## src/rtl/decoy_gen_ml_if.sv

```systemverilog
// Symbol-in / decoy-out bundle of the multi-level decoy-state generator.
// The master drives RNG symbols and observes the emitted decoy stream.
interface decoy_gen_ml_if #(
   parameter int RNG_W   = 4,
   parameter int LEVEL_W = 3
) ();
   logic [RNG_W-1:0]   rng_value;
   logic               rd_en;
   logic               decoy_signal;
   logic [LEVEL_W-1:0] decoy_level;
   logic               decoy_valid;

   modport master (
      output rng_value, rd_en,
      input  decoy_signal, decoy_level, decoy_valid
   );

   modport slave (
      input  rng_value, rd_en,
      output decoy_signal, decoy_level, decoy_valid
   );
endinterface

```

## src/rtl/decoy_gen_ml.sv

```systemverilog
// Multi-level decoy-state generator: threshold level map, programmable delay line,
// decoy pulse stretcher, PPS-aligned arm/run control.
module decoy_gen_ml #(
   parameter int RNG_W    = 4,
   parameter int N_LEVELS = 3,
   parameter int LEVEL_W  = 3,
   parameter int DELAY_W  = 4,
   parameter int WIDTH_W  = 4,
   parameter int CNT_W    = 32
) (
   input  logic                            clk240,
   input  logic                            rst_240_n,
   input  logic                            pps_i,
   input  logic                            pps_trigger,
   input  logic                            enable,
   input  logic [(N_LEVELS-1)*RNG_W-1:0]   cfg_thr,
   input  logic [DELAY_W-1:0]              cfg_delay,
   input  logic [WIDTH_W-1:0]              cfg_width,
   decoy_gen_ml_if.slave                   sym,
   output logic                            running,
   output logic [CNT_W-1:0]                sym_count,
   output logic                            overrun
);
   localparam int DEPTH = 2**DELAY_W;

   typedef enum logic [1:0] {IDLE, ARMED, RUN} state_t;
   state_t state;

   logic pps_meta, pps_sync, pps_prev, pps_rise;
   logic go, accept, flush, emit, fire;
   logic [LEVEL_W-1:0] level_map, tap_level, level_hold;
   logic [DEPTH-1:0]              dl_valid;
   logic [DEPTH-1:0][LEVEL_W-1:0] dl_level;
   logic [WIDTH_W-1:0] pulse_cnt;

   assign go     = enable & pps_trigger;
   assign accept = sym.rd_en & running;
   assign flush  = (state == RUN) & ~go;

   always_ff @(posedge clk240 or negedge rst_240_n) begin
      if (!rst_240_n) begin
         pps_meta <= 1'b0;
         pps_sync <= 1'b0;
         pps_prev <= 1'b0;
         pps_rise <= 1'b0;
      end else begin
         pps_meta <= pps_i;
         pps_sync <= pps_meta;
         pps_prev <= pps_sync;
         pps_rise <= pps_sync & ~pps_prev;
      end
   end

   // Count and overrun updates precede the case so the arm-time clear wins.
   always_ff @(posedge clk240 or negedge rst_240_n) begin
      if (!rst_240_n) begin
         state     <= IDLE;
         running   <= 1'b0;
         sym_count <= '0;
         overrun   <= 1'b0;
      end else begin
         if (accept && sym_count != '1)
            sym_count <= sym_count + CNT_W'(1);
         if (fire && pulse_cnt != '0)
            overrun <= 1'b1;
         case (state)
            IDLE: if (go) begin
               state     <= ARMED;
               sym_count <= '0;
               overrun   <= 1'b0;
            end
            ARMED: begin
               if (!go) begin
                  state <= IDLE;
               end else if (pps_rise) begin
                  state   <= RUN;
                  running <= 1'b1;
               end
            end
            RUN: if (!go) begin
               state   <= IDLE;
               running <= 1'b0;
            end
            default: begin
               state   <= IDLE;
               running <= 1'b0;
            end
         endcase
      end
   end

   always_comb begin
      level_map = '0;
      for (int unsigned k = 0; k < N_LEVELS-1; k++)
         if (sym.rng_value >= cfg_thr[k*RNG_W +: RNG_W])
            level_map = level_map + LEVEL_W'(1);
   end

   assign emit      = dl_valid[cfg_delay];
   assign tap_level = dl_level[cfg_delay];
   assign fire      = emit && (tap_level != '0) && (cfg_width != '0);

   // pulse_cnt holds the remaining cycles after the emission cycle, so a
   // fire cycle itself is high combinationally and the load is width-1.
   always_ff @(posedge clk240 or negedge rst_240_n) begin
      if (!rst_240_n) begin
         dl_valid   <= '0;
         dl_level   <= '0;
         level_hold <= '0;
         pulse_cnt  <= '0;
      end else begin
         dl_valid <= flush ? '0 : {dl_valid[DEPTH-2:0], accept};
         dl_level <= {dl_level[DEPTH-2:0], level_map};
         if (emit)
            level_hold <= tap_level;
         if (flush)
            pulse_cnt <= '0;
         else if (fire)
            pulse_cnt <= cfg_width - WIDTH_W'(1);
         else if (pulse_cnt != '0)
            pulse_cnt <= pulse_cnt - WIDTH_W'(1);
      end
   end

   assign sym.decoy_valid  = emit;
   assign sym.decoy_level  = emit ? tap_level : level_hold;
   assign sym.decoy_signal = fire | (pulse_cnt != '0);
endmodule

```

## src/flat_wrapper.sv

```systemverilog
// flat-port wrapper written by rule: the top's interface ports become plain ports
module decoy_gen_ml_flat 
#(
   parameter int RNG_W    = 4,
   parameter int N_LEVELS = 3,
   parameter int LEVEL_W  = 3,
   parameter int DELAY_W  = 4,
   parameter int WIDTH_W  = 4,
   parameter int CNT_W    = 32
)
  (clk240, rst_240_n, pps_i, pps_trigger, enable, cfg_thr, cfg_delay, cfg_width, running, sym_count, overrun, sym_rng_value, sym_rd_en, sym_decoy_signal, sym_decoy_level, sym_decoy_valid);
  decoy_gen_ml_if #(.RNG_W(RNG_W), .LEVEL_W(LEVEL_W)) sym_i ();
  input  logic clk240;
  input  logic rst_240_n;
  input  logic pps_i;
  input  logic pps_trigger;
  input  logic enable;
  input  logic [(N_LEVELS-1)*RNG_W-1:0] cfg_thr;
  input  logic [DELAY_W-1:0] cfg_delay;
  input  logic [WIDTH_W-1:0] cfg_width;
  output logic running;
  output logic [CNT_W-1:0] sym_count;
  output logic overrun;
  input wire logic [$bits(sym_i.rng_value)-1:0] sym_rng_value;
  input wire logic [$bits(sym_i.rd_en)-1:0] sym_rd_en;
  output wire logic [$bits(sym_i.decoy_signal)-1:0] sym_decoy_signal;
  output wire logic [$bits(sym_i.decoy_level)-1:0] sym_decoy_level;
  output wire logic [$bits(sym_i.decoy_valid)-1:0] sym_decoy_valid;
  assign sym_i.rng_value = sym_rng_value;
  assign sym_i.rd_en = sym_rd_en;
  assign sym_decoy_signal = sym_i.decoy_signal;
  assign sym_decoy_level = sym_i.decoy_level;
  assign sym_decoy_valid = sym_i.decoy_valid;
  decoy_gen_ml #(.RNG_W(RNG_W), .N_LEVELS(N_LEVELS), .LEVEL_W(LEVEL_W), .DELAY_W(DELAY_W), .WIDTH_W(WIDTH_W), .CNT_W(CNT_W)) u_core (.clk240(clk240), .rst_240_n(rst_240_n), .pps_i(pps_i), .pps_trigger(pps_trigger), .enable(enable), .cfg_thr(cfg_thr), .cfg_delay(cfg_delay), .cfg_width(cfg_width), .sym(sym_i), .running(running), .sym_count(sym_count), .overrun(overrun));
endmodule
```

## config.mk

```make
export PLATFORM = ihp-sg13g2
export DESIGN_NAME = decoy_gen_ml_flat
export DESIGN_NICKNAME = d
export VERILOG_FILES = /design/src/rtl/decoy_gen_ml_if.sv /design/src/rtl/decoy_gen_ml.sv /design/src/flat_wrapper.sv
export SDC_FILE = /design/constraint.sdc
export NUM_CORES = 1
export LEC_CHECK = 0
export BUFFER_PORTS_ARGS = -buffer_cell sg13g2_buf_2
export CAP_MARGIN = 5
export CORE_MARGIN = 25
export CORE_UTILIZATION = 50
export DETAILED_ROUTE_END_ITERATION = 16
export GPL_ROUTABILITY_DRIVEN = 0
export PLACE_DENSITY = 0.84
export SKIP_LAST_GASP = 1
export SLEW_MARGIN = 15
export SYNTH_ARGS = -nofsm -noshare
export SYNTH_HDL_FRONTEND = slang
export SYNTH_SLANG_ARGS = --single-unit
```

## constraint.sdc

```tcl
create_clock -name clk240 -period 1.8 [get_ports clk240]
set_input_delay 0.18 -clock clk240 [delete_from_list [all_inputs] [get_ports clk240]]
set_output_delay 0.18 -clock clk240 [all_outputs]
set_load 0.01 [all_outputs]
```

==> impl_metrics.csv, run 1 <==
group,metric,value,unit
synthesis,synth_top_cell_by_area,"dfrbpq_1",
power_and_ir_drop,power.leakage,0.449,uW
sta,setup_viol,0,
power_and_ir_drop,netSwitchingFraction,0.173,
sta,tightest_slew,436,ps
sta,hold_viol,0,
power_and_ir_drop,p_switching,864,uW
setup_path,path_cells,"and4_1, nand4_1, or4_1, buf_2, nor4_2, xnor2_1, nor2_1",
sta,max_slew_margin,0.826,
finish,drive_gt1_frac,0.197,
detailed_routing,drtAntennaViolNets,0,
clock_network,cts_resized,0,
clock_network,cts_setup_buffers,0,
setup_path,cp-end-kind,"register",
finish,multi_input_area,2870,um^2
clock_network,root_buffer,"buf_4",
synthesis,ys_ff_latch,95,
grt,antenna_found_initial,0,
synthesis,avgSynthCellArea,21.3,um^2
detailed_routing,wl_per_cell,28.4,um
floorplanning,nWellTaps,0,
floorplanning,start_util,0.523,
synthesis,synth_cells,372,
run_status,status,"finished with violations",
sta,worst_slack,149,ps
clock_network,cts_buffers,17,
detailed_routing,post_drt_via_cell_ratio,6.52,
grt,overflow,0,
setup_path,critPathSlowestCell,"or4_1",
power_and_ir_drop,peakVddDrop,6.62,mV
finish,ff_latch_area,4650,um^2
synthesis,ys_seq_area_frac,0.587,
floorplanning,dieHeight,176,um
clock_network,htreeDepth,4,
sta,fin_skew,7.95,ps
finish,design_area,8910,um^2
detailed_routing,firstDrtPassIters,4,
detailed_routing,vias,3105,
finish,area_delta_synth_final,12.3,%
synthesis,netlist_area,7930,um^2
sta,tns,0,ps
run,maxCapViolations,0,
power_and_ir_drop,power_frac_seq,0.661,
detailed_routing,routed_wirelength,13500,um
sta,drv_fanout,1,
placed_design,portBuffers,64,
power_and_ir_drop,p_int,4130,uW
setup_path,cp.arrival,1870,ps
synthesis,yosysTopAreaCellShare,0.587,
setup_path,critPathRequiredTime,2020,ps
sta,fin_crit_sh,0.917,
clock_network,clock_path_buffers,2,
setup_path,crit_type,"register to register",
placed_design,dp_slack,157,ps
placed_design,placed_area,8490,um^2
power_and_ir_drop,cellPowerDensity,561,nW/um^2
floorplanning,dieArea,31000,um^2
grt,grt_max_degree,17,
detailed_routing,wl_metal2,7630,um
grt,grt_pass1_wl,21600,um
finish,insertedDiodeCount,0,
setup_path,critPathMaxFanout,8,
setup_path,worstSetupStartpointType,"register",
run_status,violations,"max-fanout violations",
power_and_ir_drop,clkPwrFrac,0.234,
grt,track_usage,0.0612,
synthesis,synth_cell_type_count,32,
finish,finalNetCount,503,
placed_design,dp_hpwl,10300,um
min_path,hold_path_class,"primary input to register",
sta,finalMaxSlewViolations,0,
floorplanning,ios,65,
synthesis,synth-main-ff-cell,"dfrbpq_1",
sta,rsz0062_at_grt,"false",
power_and_ir_drop,comb_power_share,0.105,
sta,fmax,606,MHz
synthesis,yosys-top-cells-area,"dfrbpq_1 (59%), mux4_1 (6.2%), a21oi_1 (3.4%)",
detailed_routing,drc,0,
clock_network,hold_buffers,1,
detailed_routing,wl_metal3,5490,um
clock_network,cts_sinks,95,
synthesis,yosys_warnings,1,
grt,grt_pass1_vias,3193,
clock_network,cts_tree,"built",
detailed_routing,drt-initial-drc-count,174,
floorplanning,die_w,176,um
placed_design,dp.cells,457,
clock_network,clock_latency,340,ps
clock_network,clk_pin_slew,40,ps
sta,fin_crit,1650,ps
finish,fin_cells,476,
floorplanning,row_count,32,
setup_path,max_stage_delay,330,ps
floorplanning,core,15200,um^2
detailed_routing,topRoutingLayerUsed,"Metal5",
detailed_routing,dr_wl_metal4,377,um
finish,fillers,752,
synthesis,syn_nets,398,
-- Yosys cell counts, types with 3 or more instances --
cell	count
dfrbpq_1	95
a21oi_1	30
o21ai_1	27
nand2_1	21
nor2_1	21
and2_1	18
or3_1	18
inv_1	16
nand3_1	14
mux4_1	13
xnor2_1	13
nor2b_1	10
nor3_1	8
nor4_2	8
buf_8	7
buf_1	6
nand4_1	6
or2_1	5
a221oi_1	4
and4_1	4
nand2b_1	4
a21o_1	3
and3_1	3
buf_4	3
nand3b_1	3
-- registers in the layout, summed over array words and instances (netlist names), 2 cells and up --
| register | count |
|---|---|
| u_core.state | 2 |
| u_core.dl_valid | 16 |
| u_core.pulse_cnt | 4 |
| u_core.level_hold | 3 |
| u_core.sym_count | 32 |
| u_core.dl_level | 32 |
-- area by class of cell --
class / instances / area share
Clock buffer: 17 / 0.0440
Timing Repair Buffer: 105 / 0.100
Inverter: 16 / 0.00978
Clock inverter: 1 / 0.000611
Sequential cell: 95 / 0.523
Multi-Input combinational cell: 242 / 0.323
-- cells in the final DEF, fill, tap and decap left out, types with 10 or more instances in the layout --
cell type / netlist / final
xnor2_1: 13 / 13
nor2b_1: 10 / 10
buf_2: 2 / 67
nor2_1: 21 / 21
inv_1: 16 / 17
o21ai_1: 27 / 27
buf_1: 6 / 37
and2_1: 18 / 18
mux4_1: 13 / 13
a21oi_1: 30 / 30
nand3_1: 14 / 14
dfrbpq_1: 95 / 95
nand2_1: 21 / 21
or3_1: 18 / 18
buf_8: 7 / 16
-- power by group through the flow --
stage / registers (uW) / logic, uW / clock network (uW)
final: 3300 / 523 / 1170
after global routing: 3330 / 582 / 1270
after CTS: 3300 / 528 / 1190
after detailed placement: 3330 / 520 / 0
after global placement: 3320 / 504 / 0
after floorplan: 3310 / 355 / 0
-- worst max-delay path: cells and delay by family (launching register included) --
family | cells | cell delay (ps)
flip-flops | 1 | 240
XOR/XNOR | 1 | 120
buffers and inverters | 1 | 170
AND/OR/NAND/NOR | 5 | 1000
-- cell families after synthesis --
group / after synthesis / share of synthesized area
simple gates: 146 / 0.188
flops: 95 / 0.587
mux: 15 / 0.0670
xor+xnor: 15 / 0.0275
buf+inv: 35 / 0.0508
compound gates: 66 / 0.0801
-- layer usage --
layer / GRT usage / up-vias
Metal5: 0 / -
Metal4: 0 / 2
Metal3: 0.0885 / 81
Metal2: 0.165 / 1408
Metal1: - / 1614
-- path summary, 6_finish.rpt --
path	startpoint	to	slack (ps)	cells after the start
max	u_core.sym_count[6]	u_core.sym_count[30]	150	7
min	sym_rd_en	u_core.dl_valid[0]	70	3
max reg2reg	u_core.sym_count[6]	u_core.sym_count[30]	150	7
min reg2reg	u_core.pps_meta	u_core.pps_sync	200	0
max in group asynchronous	rst_240_n	u_core.pulse_cnt[3]	1100	4
min in group asynchronous	rst_240_n	u_core.dl_valid[2]	270	2
-- metrics by stage --
| stage | hold WS (ps) | utilization | total power (uW) |
|---|---|---|---|
| 3_3_place_gp | 187 | 0.560 | 3820 |
| 3_5_place_dp | 188 | 0.560 | 3850 |
| 5_1_grt | 72.6 | 0.588 | 5180 |
| 4_1_cts | 74.2 | 0.588 | 5020 |
| 2_1_floorplan | 184 | - | 3660 |
| 6_report | 71.2 | 0.588 | 4990 |
(Power assumes the default switching activity.)
==> inputs of run 2 (changes only) <==
--- a/config.mk
+++ b/config.mk
@@ -5,7 +5,7 @@
 export SDC_FILE = /design/constraint.sdc
 export NUM_CORES = 1
 export LEC_CHECK = 0
-export BUFFER_PORTS_ARGS = -buffer_cell sg13g2_buf_2
+export BUFFER_PORTS_ARGS = -buffer_cell sg13g2_buf_1
 export CAP_MARGIN = 5
 export CORE_MARGIN = 25
 export CORE_UTILIZATION = 50
==> constraint.sdc (replaced) <==
create_clock -name clk240 -period 2.1 [get_ports clk240]
set_input_delay 0.21 -clock clk240 [delete_from_list [all_inputs] [get_ports clk240]]
set_output_delay 0.21 -clock clk240 [all_outputs]
set_load 0.01 [all_outputs]
==> run 2 against run 1 <==
Against the previous run: wire length shrank 2.1%; worst hold slack gained 26 ps; register-to-register slack gained 230 ps; count of clock-buffer cells in the layout is the same; power shrank 15%; critical endpoint is now sym_decoy_signal; die area is the same; clock skew shrank 3.7 ps; the run still ends with max-fanout violations unresolved; sequential share of layout area grew 0.84 points; critical path depth grew 2; global-route usage shrank 0.089 points; first-iteration DRC count grew 13%; largest power group unchanged.
==> impl_metrics.csv, run 2 (synthesis gave the netlist of run 1 again) <==
group,metric,value,unit
placed_design,dp_hpwl,10300,um
clock_network,cts_buffers,17,
clock_network,cts_setup_buffers,0,
sta,drv_fanout,1,
run_status,violations,"max-fanout violations",
clock_network,htreeDepth,4,
power_and_ir_drop,power.leakage,0.451,uW
sta,finalMaxSlewViolations,0,
power_and_ir_drop,fin_total_pwr,4260,uW
detailed_routing,firstDrtPassIters,4,
floorplanning,dieArea,31000,um^2
floorplanning,dieHeight,176,um
clock_network,hold_buffers,1,
sta,hold_viol,0,
sta,tns,0,ps
clock_network,cts_tree,"built",
clock_network,root_buffer,"buf_4",
detailed_routing,vias,3111,
power_and_ir_drop,cellPowerDensity,486,nW/um^2
setup_path,critPathMaxFanout,8,
floorplanning,nWellTaps,0,
clock_network,cts_resized,0,
sta,fmax,534,MHz
sta,max_slew_margin,0.772,
floorplanning,core,15200,um^2
finish,finalNetCount,499,
finish,drive_gt1_frac,0.0678,
detailed_routing,drt-initial-drc-count,197,
setup_path,cp-end-kind,"primary output",
floorplanning,die_w,176,um
setup_path,max_stage_delay,270,ps
run,maxCapViolations,0,
placed_design,portBuffers,64,
run_status,status,"finished with violations",
sta,fin_skew,4.24,ps
grt,grt_pass1_wl,21400,um
finish,insertedDiodeCount,0,
clock_network,cts_sinks,95,
floorplanning,row_count,32,
setup_path,critPathSlowestCell,"buf_1",
detailed_routing,wl_per_cell,28.0,um
finish,mostFrequentLayoutCells,"buf_1 (95), dfrbpq_1 (95), a21oi_1 (30)",
detailed_routing,drtAntennaViolNets,0,
finish,reg_top3,"u_core.dl_level (32), u_core.sym_count (32), u_core.dl_valid (16)",
grt,track_usage,0.0603,
floorplanning,ios,65,
sta,fin_crit,1870,ps
clock_network,clock_path_buffers,2,
detailed_routing,routed_wirelength,13200,um
setup_path,worstSetupStartpointType,"primary input",
sta,tightest_slew,571,ps
power_and_ir_drop,peakVddDrop,12.9,mV
grt,overflow,0,
finish,area_delta_synth_final,10.5,%
grt,grt_pass1_vias,3218,
setup_path,path_cells,"buf_1, buf_2, mux4_1, nand3_1, nand3_1, o21ai_1, or2_1, nand2_1, buf_1",
min_path,hold_path_class,"primary input to register",
grt,grt_max_degree,17,
setup_path,crit_type,"primary input to primary output",
setup_path,critPathRequiredTime,1890,ps
clock_network,clock_latency,330,ps
sta,setup_viol,0,
sta,holdWs,97.5,ps
grt,antenna_found_initial,0,
setup_path,cp.arrival,1660,ps
sta,rsz0062_at_grt,"false",
clock_network,clk_pin_slew,30,ps
detailed_routing,post_drt_via_cell_ratio,6.59,
detailed_routing,drc,0,
floorplanning,start_util,0.523,
sta,fin_crit_sh,0.891,
finish,fillers,754,
-- run 2: cell types whose count changed in the layout (fill, tap and decap cells not counted) --
cell / delta
buf_2: -62
buf_1: +58
-- run 2: area by class of cell --
class | count | area [um^2] | area share
sequential | 95 | 4650 | 0.531
multi-input combinational | 242 | 2870 | 0.328
timing repair buffer | 101 | 751 | 0.0857
clock buffer | 17 | 392 | 0.0447
inverter | 16 | 87.1 | 0.00994
clock inverter | 1 | 5.44 | 0.000621
-- run 2: final timing paths --
kind                                          start              endpoint  slack, ps  cells past startpoint
min in group asynchronous                 rst_240_n  u_core.sym_count[31]        160                      1
worst max register to register  u_core.sym_count[0]  u_core.sym_count[11]        380                      8
worst min register to register      u_core.pps_meta       u_core.pps_sync        200                      0
worst max-delay path                   cfg_delay[2]      sym_decoy_signal        230                      9
worst min-delay path                      sym_rd_en    u_core.dl_valid[0]        100                      3
max in group asynchronous                 rst_240_n   u_core.dl_level[43]       1410                      3
-- run 2: through the flow --
stage               utilization  worst slack (ps)  instance area (um^2)  std cells
floorplan                     -               696                  7930        372
global placement          0.551               323                  8340        452
detailed placement        0.551               261                  8350        453
CTS                       0.578               237                  8760        472
global route              0.578               143                  8760        472
finish                    0.578               229                  8760        472
-- run 2: per-layer routing --
| layer | routed length [um] | GRT usage | share of wire |
|---|---|---|---|
| Metal2 | 7340 | 0.157 | 0.55 |
| Metal4 | 314 | 0.00101 | 0.024 |
| Metal5 | 4 | 0 | 0.00030 |
| Metal3 | 5570 | 0.0907 | 0.42 |
-- run 2: report_power, final --
group / internal [uW] / switching (uW)
Combinational: 198 / 231
Sequential: 2750 / 90.5
Clock: 575 / 414
Total: 3520 / 736
-- run 2: critical path, delay by kind of cell --
kind,cells,cell delay (ps)
AO/OA/AOI/OAI,1,160
buffers and inverters,3,620
AND/OR/NAND/NOR,4,420
multiplexers,1,250
==> inputs of run 3 (changes only) <==
--- a/config.mk
+++ b/config.mk
@@ -8,10 +8,11 @@
 export BUFFER_PORTS_ARGS = -buffer_cell sg13g2_buf_1
 export CAP_MARGIN = 5
 export CORE_MARGIN = 25
-export CORE_UTILIZATION = 50
+export CORE_UTILIZATION = 61
 export DETAILED_ROUTE_END_ITERATION = 16
 export GPL_ROUTABILITY_DRIVEN = 0
-export PLACE_DENSITY = 0.84
+export MAX_ROUTING_LAYER = Metal4
+export PLACE_DENSITY = 0.95
 export SKIP_LAST_GASP = 1
 export SLEW_MARGIN = 15
 export SYNTH_ARGS = -nofsm -noshare
==> run 3 against run 2 <==
Against the previous run: the flow still finishes with violations (max-fanout violations); clock skew about the same; clock power increased by 0.6%; sequential share of layout area increased by 0.055 points; critical path depth unchanged; power decreased by 0.16%; sequential cell count unchanged.
==> impl_metrics.csv, run 3 (synthesis gave the netlist of run 1 again) <==
group,metric,value,unit
min_path,hold_path_class,"primary input to register",
detailed_routing,routed_wirelength,13100,um
detailed_routing,drc,0,
finish,reg_top3,"u_core.dl_level (32), u_core.sym_count (32), u_core.dl_valid (16)",
clock_network,root_buffer,"buf_4",
placed_design,dp_hpwl,10200,um
detailed_routing,firstDrtPassIters,4,
clock_network,cts_sinks,95,
grt,grt_pass1_vias,3266,
finish,finalNetCount,499,
power_and_ir_drop,cellPowerDensity,485,nW/um^2
setup_path,worstSetupStartpointType,"primary input",
floorplanning,nWellTaps,0,
finish,final_common_cell,"buf_1",
finish,fillers,527,
clock_network,cts_buffers,17,
detailed_routing,drtAntennaViolNets,0,
clock_network,clk_pin_slew,40,ps
finish,ff_latch_area,4650,um^2
floorplanning,row_count,29,
sta,fin_crit,1940,ps
run_status,status,"finished with violations",
floorplanning,core,12400,um^2
grt,overflow,0,
sta,rsz0062_at_grt,"false",
sta,hold_viol,0,
finish,drive_gt1_frac,0.0572,
sta,fmax,516,MHz
finish,mostFrequentLayoutCells,"buf_1 (100), dfrbpq_1 (95), a21oi_1 (30)",
clock_network,clock_latency,340,ps
detailed_routing,wl_metal3,5380,um
sta,max_slew_margin,0.787,
clock_network,clock_path_buffers,2,
finish,area_delta_synth_final,10.4,%
run,maxCapViolations,0,
setup_path,crit_type,"primary input to primary output",
sta,fin_skew,4.72,ps
clock_network,cts_tree,"built",
placed_design,dp_slack,133,ps
detailed_routing,dr_wl_metal4,241,um
finish,fin_cells,472,
sta,tightest_slew,535,ps
sta,drv_fanout,1,
floorplanning,start_util,0.639,
sta,fin_crit_sh,0.924,
setup_path,critPathMaxFanout,8,
detailed_routing,vias,3106,
floorplanning,die_w,164,um
detailed_routing,post_drt_via_cell_ratio,6.58,
clock_network,htreeDepth,4,
floorplanning,ios,65,
power_and_ir_drop,power.leakage,0.286,uW
grt,grt_pass1_wl,21100,um
grt,track_usage,0.0965,
run_status,violations,"max-fanout violations",
detailed_routing,wl_metal2,7490,um
floorplanning,dieHeight,164,um
sta,finalMaxSlewViolations,0,
detailed_routing,wl_per_cell,27.8,um
placed_design,dp.cells,453,
setup_path,cp-end-kind,"primary output",
sta,setup_viol,0,
floorplanning,dieArea,26900,um^2
grt,grt_max_degree,17,
placed_design,portBuffers,64,
setup_path,cp.arrival,1730,ps
power_and_ir_drop,peakVddDrop,3.67,mV
setup_path,critPathRequiredTime,1890,ps
sta,worst_slack,160,ps
finish,multi_input_area,2870,um^2
finish,insertedDiodeCount,0,
sta,tns,0,ps
placed_design,placed_area,8340,um^2
detailed_routing,drt-initial-drc-count,171,
grt,antenna_found_initial,0,
finish,design_area,8750,um^2
clock_network,cts_setup_buffers,0,
==> run 3: routing by layer <==
metal / share of wire / track usage / vias up
Metal4: 0.018 / 0 / 0
Metal1: - / - / 1605
Metal2: 0.57 / 0.184 / 1437
Metal3: 0.41 / 0.104 / 64
Metal5: 0 / - / -
==> run 3: what timing repair did <==
action	in CTS	in global routing
hold buffers	1	0
resized for setup	0	0
endpoints found under the hold margin	1	0
==> run 3: worst paths after layout <==
check,cells past startpoint,slack [ps],startpoint,to
worst max-delay path,9,160,cfg_delay[2],sym_decoy_signal
worst min-delay path,3,110,sym_rd_en,u_core.dl_valid[0]
worst max register to register,8,360,u_core.sym_count[6],u_core.sym_count[15]
worst min register to register,0,200,u_core.pps_meta,u_core.pps_sync
max in group asynchronous,4,1240,rst_240_n,u_core.dl_level[39]
min in group asynchronous,2,340,rst_240_n,u_core.dl_valid[4]
==> run 3: per-stage QoR <==
step,hold slack [ps],util,total power (uW)
2_1_floorplan,184,-,3140
3_3_place_gp,184,0.672,3240
6_report,114,0.705,4250
4_1_cts,104,0.705,4280
5_1_grt,104,0.705,4400
3_5_place_dp,193,0.672,3280
==> run 3: power by group <==
part           total [uW]  internal (uW)  switching (uW)
clock                 995            576             419
sequential           2830           2750            86.1
combinational         422            197             225
total                4250           3520             730
==> run 3: cell type report <==
class                      instances  area share
clock buffer                      17      0.0448
clock inverter                     1    0.000622
inverter                          16     0.00995
multi-input combinational        242       0.328
sequential                        95       0.532
timing repair buffer             101      0.0848
==> run 3: critical path, stage by stage <==
cell and delay [ps]:
buf_1 280, buf_1 290, mux4_1 300, nand3_1 50, nand3_1 110, o21ai_1 160
or2_1 150, nand2_1 70, buf_1 100
